$ cat config.mk
export PLATFORM = ihp-sg13g2
export DESIGN_NAME = mux_scan_n
export DESIGN_NICKNAME = d
export VERILOG_FILES = /design/src/rtl/mux_scan_n.sv
export SDC_FILE = /design/constraint.sdc
export NUM_CORES = 1
export LEC_CHECK = 0
export BUFFER_PORTS_ARGS = -buffer_cell sg13g2_buf_2
export CAP_MARGIN = 20
export CORE_MARGIN = 20
export CORE_UTILIZATION = 51
export CTS_CLUSTER_DIAMETER = 50
export DETAILED_ROUTE_END_ITERATION = 10
export PLACE_DENSITY = 0.85
export REMOVE_ABC_BUFFERS = 1
export SLEW_MARGIN = 15
export SYNTH_ARGS = -nofsm -noshare
export SYNTH_HDL_FRONTEND = slang
export SYNTH_SLANG_ARGS = --single-unit
$ cat constraint.sdc
create_clock -name clk -period 2.7 [get_ports clk]
set_clock_uncertainty 0.05 [all_clocks]
set_input_delay 0.135 -clock clk [delete_from_list [all_inputs] [get_ports clk]]
set_output_delay 0.135 -clock clk [all_outputs]
set_load 0.02 [all_outputs]
$ cat src/rtl/mux_scan_n.sv
// rtl/mux_scan_n.sv - registered N:1 word multiplexer with manual select and auto-scan
module mux_scan_n #(
    parameter int  WIDTH    = 8,
    parameter int  CHANNELS = 4,
    parameter int  DWELL    = 2,
    localparam int SEL_W    = $clog2(CHANNELS)
) (
    input  logic                      clk,
    input  logic                      rst_n,
    input  logic [CHANNELS*WIDTH-1:0] in_data,
    input  logic                      mode,
    input  logic [SEL_W-1:0]          sel,
    input  logic                      in_valid,
    output logic                      in_ready,
    output logic [WIDTH-1:0]          out_data,
    output logic [SEL_W-1:0]          out_sel,
    output logic                      out_valid,
    input  logic                      out_ready,
    output logic                      sel_err,
    output logic                      scan_wrap
);

    localparam int                CNT_W      = $clog2(DWELL + 1);
    localparam logic [CNT_W-1:0]  DWELL_LAST = CNT_W'(DWELL - 1);
    localparam logic [SEL_W-1:0]  IDX_LAST   = SEL_W'(CHANNELS - 1);

    typedef enum logic {MANUAL, SCAN} state_t;

    state_t             state;
    state_t             state_next;
    logic               scan_active;
    logic [SEL_W-1:0]   eff_sel;
    logic               sel_bad;
    logic [SEL_W-1:0]   scan_idx;
    logic [CNT_W-1:0]   dwell_cnt;
    logic               accept;
    logic               dwell_done;
    logic               idx_last;

    assign in_ready   = !out_valid || out_ready;
    assign accept     = in_valid && in_ready;
    assign dwell_done = (dwell_cnt == DWELL_LAST);
    assign idx_last   = (scan_idx == IDX_LAST);

    always_ff @(posedge clk) begin
        if (!rst_n) begin
            state <= MANUAL;
        end else begin
            state <= state_next;
        end
    end

    always_comb begin
        state_next = state;
        case (state)
            MANUAL:  if (mode)  state_next = SCAN;
            SCAN:    if (!mode) state_next = MANUAL;
            default: state_next = MANUAL;
        endcase
    end

    // The select follows the registered state, so a mode change only affects later accepts.
    always_comb begin
        scan_active = (state == SCAN);
        eff_sel     = scan_active ? scan_idx : sel;
        sel_bad     = !scan_active && (32'(sel) >= CHANNELS);
    end

    // Index and dwell stay cleared while in MANUAL, so every scan entry starts at channel 0.
    always_ff @(posedge clk) begin
        if (!rst_n || !scan_active) begin
            scan_idx  <= '0;
            dwell_cnt <= '0;
        end else if (accept) begin
            if (dwell_done) begin
                dwell_cnt <= '0;
                scan_idx  <= idx_last ? '0 : scan_idx + 1'b1;
            end else begin
                dwell_cnt <= dwell_cnt + 1'b1;
            end
        end
    end

    always_ff @(posedge clk) begin
        if (!rst_n) begin
            out_data  <= '0;
            out_sel   <= '0;
            out_valid <= 1'b0;
            sel_err   <= 1'b0;
            scan_wrap <= 1'b0;
        end else begin
            scan_wrap <= accept && scan_active && dwell_done && idx_last;
            if (accept) begin
                out_data  <= sel_bad ? '0 : in_data[eff_sel*WIDTH +: WIDTH];
                out_sel   <= eff_sel;
                sel_err   <= sel_bad;
                out_valid <= 1'b1;
            end else if (out_ready) begin
                out_valid <= 1'b0;
            end
        end
    end

endmodule
==> results_dict.tcl, run 1 <==
set metrics [dict create \
    status "finished, final reports clean" \
    stdcell_count 228 \
    critPathMaxStageDelay_ps 270 \
    drive_gt1_share_pct 27.63 \
    cts_setup_buffers 0 \
    period_needed_ps 1308 \
    cp_top_family "buffers and inverters" \
    hpwl_mm 4.477 \
    required_ps 2720 \
    syn_area_per_cell_um2 13.79 \
    slew_violations 0 \
    critPathKind "flip-flop to flip-flop" \
    cts_resized 0 \
    slowest_stage "dfrbpq_1" \
    finalWeightedCongestion 0.5711 \
    drt_iter0_drc 93 \
    antenna_found_initial 0 \
    hp-class "input pin to flip-flop" \
    clk_latency_ps 190 \
    dominantRegCellSynth "dfrbpq_1" \
    synthTopCellsByArea "dfrbpq_1 40%, o21ai_1 14%, a22oi_1 8.3%" \
    crit_buf_inv 2 \
    wl_per_cell_um 23.21 \
    drv_fanout 0 \
    yosysWarnings 1 \
    cts_tree "built" \
    timing.slew.headroom_pct 92.21 \
    synth-seq-cells 17 \
    worstMarginPinSlew_ps 195.4 \
    initial_core_util_pct 54.28 \
    yosysSeqAreaShare_pct 39.75 \
    port_buffers 51 \
    drcViolationCount 0 \
    powerDensity_mw_per_mm2 209.2 \
    dr.pass1.iters 4 \
    htree_levels 2 \
    fp.dieW_um 104.1 \
    routed_via_density 5.610 \
    arrival_ps 1330 \
    tap_cells 0 \
    path_cells "buf_1, buf_1, nand2_1, a22oi_1, a21oi_1, o21ai_1, nor2b_1" \
    yosysMostFrequentCell "o21ai_1" \
    rsz0062_at_grt "false" \
    syn_area_mm2 0.002096 \
    std_cell_rows 16 \
    setup_violations 0 \
    yosys-top-cells-count "32 x o21ai_1, 17 x dfrbpq_1, 17 x nand2_1" \
    finalWirelength_mm 5.293 \
    grt_pass1_vias 1300 \
    tns_ps 0 \
    postSynthCellCount 152 \
    grt-ovfl-total 0 \
    total_leakage_power_nw 84.61 \
    crit_fanout 8 \
    clock.fmax_mhz 764.6 \
    irDropWorstVdd_mv 4.119 \
    numCtsBuffers 5 \
    area_growth_pct 27.79 \
    p_total_w 0.0005603 \
    dieArea_mm2 0.01084 \
    cts_sinks 17 \
    timing.final.crit_share_pct 48.44 \
    core_mm2 0.003861 \
    ant_nets 0 \
    final_core_util_pct 69.36 \
    hold_viol_final 0 \
    path_clk_slew_ps 60 \
    grt_pass1_wl_mm 8.028 \
    track_usage_pct 6.810 \
    yosysTopAreaCell "dfrbpq_1" \
    start_kind "flip-flop" \
    fin_nets 266 \
    vias 1279 \
    crit_top_cell "buf_1" \
    die_height_um 104.1 \
    cts-root-buf "buf_2" \
    io_pins 53 \
    drv_cap 0 \
    dpl.cell_count 220 \
    grt_start_max_net_pins 9 \
    synth_top_area_share_pct 39.75 \
    cp-end-kind "flip-flop" \
    cts_buffer_depth 2 \
    synth.distinct_cells 26 \
    cts_hold_buffers 0 \
    antennaDiodeCount 0 \
]
==> registers in the layout, summed over array words and instances, names as in the netlist <==
register,cells
dwell_cnt,2
out_data,8
out_sel,2
out_valid,1
scan_active,1
scan_idx,2
scan_wrap,1
==> cells by family (layout without fill, tap and decap cells) <==
logic type | count (synthesis) | count (layout) | synth area share (%)
compound gates | 61 | 61 | 28.29
buf+inv | 22 | 82 | 9.873
xor+xnor | 3 | 3 | 2.079
simple gates | 47 | 47 | 19.31
other cells | 2 | 18 | 0.6928
flops | 17 | 17 | 39.75
==> worst reg2reg max path: stages (launching register included) <==
cell and delay (ps):
dfrbpq_1 270, buf_1 210, buf_1 200, nand2_1 80, a22oi_1 110, a21oi_1 60, o21ai_1 100, nor2b_1 110
==> area by class of cell <==
class / count / area, um^2
flip-flops and latches: 17 / 832.8
multi-input cells: 111 / 1041
repair buffers: 64 / 557.0
fillers: 211 / 1183
clock inverters: 3 / 16.33
inverters: 10 / 54.43
clock buffers: 5 / 45.36
tie cells: 18 / 130.6
==> layout by cell type, fill, tap and decap left out, types with 2 or more instances in the layout <==
| cell type | instances |
|---|---|
| and2_1 | 6 |
| a21oi_1 | 11 |
| tiehi | 17 |
| xnor2_1 | 2 |
| nand2_1 | 17 |
| nor2b_2 | 3 |
| nand3_1 | 2 |
| buf_1 | 13 |
| inv_1 | 13 |
| a22oi_1 | 16 |
| nor2b_1 | 8 |
| dfrbpq_1 | 17 |
| o21ai_1 | 32 |
| buf_2 | 56 |
| nor2_1 | 6 |
==> through the flow <==
stage / hold WS (ps) / cell area, um^2 / setup slack, ps
2_1_floorplan: 171.5 / 2059 / 1533
3_3_place_gp: 231.8 / 2616 / 1461
3_5_place_dp: 218.3 / 2616 / 1431
4_1_cts: 42.79 / 2678 / 1405
5_1_grt: 34.14 / 2678 / 1288
6_report: 47.71 / 2678 / 1392
==> power breakdown <==
group          internal (W)  switching [W]
logic             0.0000438      0.0000546
clock network     0.0000402      0.0000619
registers          0.000355     0.00000497
==> worst paths after layout <==
check / cells past startpoint / slack, ps / to / startpoint
setup / recovery: 7 / 1390 / out_data[6] / scan_idx[0]
hold / removal: 2 / 50 / scan_active / mode
setup reg to reg: 7 / 1390 / out_data[6] / scan_idx[0]
hold reg to reg: 2 / 240 / dwell_cnt[1] / dwell_cnt[1]
==> layer usage <==
layer   part of all wire [%]  up-vias  wire length [um]  track usage, %
Metal1                     -      663                 -               -
Metal3                    46       42              2410           11.07
Metal4                   3.0        0               158               0
Metal5                     0        -                 0               0
Metal2                    51      574              2723           16.94
(Power assumes the default switching activity.)
==> run 2: changes to the inputs <==
--- a/config.mk
+++ b/config.mk
@@ -8,10 +8,10 @@
 export BUFFER_PORTS_ARGS = -buffer_cell sg13g2_buf_2
 export CAP_MARGIN = 20
 export CORE_MARGIN = 20
-export CORE_UTILIZATION = 51
+export CORE_UTILIZATION = 50
 export CTS_CLUSTER_DIAMETER = 50
 export DETAILED_ROUTE_END_ITERATION = 10
-export PLACE_DENSITY = 0.85
+export PLACE_DENSITY = 0.84
 export REMOVE_ABC_BUFFERS = 1
 export SLEW_MARGIN = 15
 export SYNTH_ARGS = -nofsm -noshare
==> constraint.sdc (replaced) <==
create_clock -name clk -period 1.3 [get_ports clk]
set_clock_uncertainty 0.05 [all_clocks]
set_input_delay 0.065 -clock clk [delete_from_list [all_inputs] [get_ports clk]]
set_output_delay 0.065 -clock clk [all_outputs]
set_load 0.02 [all_outputs]
==> run 2 against run 1 <==
Compared with the run above:
- clock power up 99%
- utilization down 0.051 points
- total power up 110%
- die area up 1.2%
- final area up 0.68%
- maximum frequency up 14%
- critical endpoint is now out_data[4]
==> results_dict.tcl, run 2 (synthesis results as in run 1) <==
set metrics [dict create \
    slew_violations 0 \
    drt_iter0_drc 72 \
    path_clk_slew_ps 60 \
    clock.fmax_mhz 874.3 \
    cp-end-kind "flip-flop" \
    cts-root-buf "buf_2" \
    hp-class "input pin to flip-flop" \
    track_usage_pct 6.783 \
    vias 1253 \
    critPathKind "flip-flop to flip-flop" \
    core_mm2 0.003890 \
    antenna_found_initial 0 \
    routed_via_density 5.472 \
    irDropWorstVdd_mv 6.198 \
    dr.pass1.iters 4 \
    grt-ovfl-total 0 \
    status "finished, final reports clean" \
    finalWirelength_mm 5.033 \
    hold_viol_final 0 \
    numCtsBuffers 5 \
    timing.slew.headroom_pct 92.76 \
    powerDensity_mw_per_mm2 428.2 \
    cts_tree "built" \
    largest-register "out_data" \
    period_needed_ps 1144 \
    antennaDiodeCount 0 \
    area_growth_pct 28.66 \
    metal3_wirelength_mm 2.111 \
    drcViolationCount 0 \
    required_ps 1330 \
    final_common_cell "buf_2" \
    tap_cells 0 \
    tns_ps 0 \
    io_pins 53 \
    crit_fanout 8 \
    wl_metal2_mm 2.652 \
    port_buffers 51 \
    final_core_util_pct 69.31 \
    start_kind "flip-flop" \
    largest_register_ff_count 8 \
    arrival_ps 1170 \
    drive_gt1_share_pct 27.95 \
    worstMarginPinSlew_ps 181.5 \
    std_cell_rows 16 \
    layout_common_cells "56 x buf_2, 32 x o21ai_1, 17 x nand2_1, 17 x tiehi" \
    total_leakage_power_nw 87.05 \
    die_height_um 104.7 \
    grt_pass1_vias 1270 \
    drv_cap 0 \
    reg2reg_setup_slack_ps 160 \
    ant_nets 0 \
    finalWeightedCongestion 0.5731 \
    fillers 206 \
    rsz0062_at_grt "false" \
    dpl.cell_count 220 \
    highest_layer "Metal4" \
    wl_metal4_um 270 \
    cts_setup_buffers 0 \
    setup_violations 0 \
    initial_core_util_pct 53.87 \
    timing.final.crit_share_pct 87.98 \
    wl_per_cell_um 21.98 \
    fp.dieW_um 104.7 \
    clk_latency_ps 190 \
    hpwl_mm 4.286 \
    stdcell_count 229 \
    cts_buffer_depth 2 \
    cts_sinks 17 \
    fin_nets 267 \
    htree_levels 2 \
    drv_fanout 0 \
    dieArea_mm2 0.01097 \
    grt_start_max_net_pins 9 \
    grt_pass1_wl_mm 7.956 \
]
[run 2: changes by cell type in the layout (fill, tap and decap cells not counted)]
cell           before  now
dfrbpq_2            0    1
dlygate4sd3_1       0    1
dfrbpq_1           17   16
[run 2: final timing paths]
path | endpoint | depth (start not counted) | from
setup / recovery | out_data[4] | 7 | scan_active
hold / removal | scan_active | 2 | rst_n
setup reg to reg | out_data[4] | 7 | scan_active
hold reg to reg | dwell_cnt[1] | 2 | dwell_cnt[1]
[run 2: final cells by class]
cell class / count / area, um^2 / share of cell area, %
Clock buffer: 5 / 45.36 / 1.682
Clock inverter: 3 / 16.33 / 0.6057
Inverter: 10 / 54.43 / 2.019
Multi-Input combinational cell: 111 / 1041 / 38.63
Sequential cell: 17 / 834.6 / 30.96
Tie cell: 18 / 130.6 / 4.845
Timing Repair Buffer: 65 / 573.4 / 21.27
[run 2: what timing repair did]
item | 4_1_cts | 5_1_grt
resized for setup | 0 | 1
hold buffers | 1 | 0
setup endpoints to repair | 0 | 1
hold endpoints to repair | 1 | 0
[run 2: report_power, final]
group | total, W | switching (W) | internal (W)
registers | 0.000750 | 0.0000116 | 0.000738
clock network | 0.000203 | 0.000120 | 0.0000833
logic | 0.000202 | 0.000109 | 0.0000928
total | 0.00115 | 0.000240 | 0.000914
[run 2: layer usage]
| layer | GRT usage (%) | vias up |
|---|---|---|
| Metal1 | - | 668 |
| Metal3 | 9.837 | 53 |
| Metal4 | 0.3615 | 0 |
| Metal5 | 0 | - |
| Metal2 | 18.12 | 532 |
[run 2: critical path: stages, from the launching register on]
cell and delay, ps:
dfrbpq_2 240, buf_1 100, nor2b_2 100, buf_1 150, a22oi_1 100, a21oi_1 110, o21ai_1 90, nor2b_1 80
[run 2: metrics by stage]
| stage | worst slack [ps] | total power (W) | hold WS (ps) | instance area, um^2 |
|---|---|---|---|---|
| 3_3_place_gp | 213.2 | 0.0009530 | 171.2 | 2616 |
| 6_report | 156.2 | 0.001155 | 33.80 | 2696 |
| 5_1_grt | 57.57 | 0.001206 | 23.89 | 2696 |
| 4_1_cts | 113.6 | 0.001160 | 25.06 | 2694 |
| 2_1_floorplan | 133.4 | 0.0008620 | 101.5 | 2059 |
| 3_5_place_dp | 136.3 | 0.0009591 | 184.4 | 2616 |
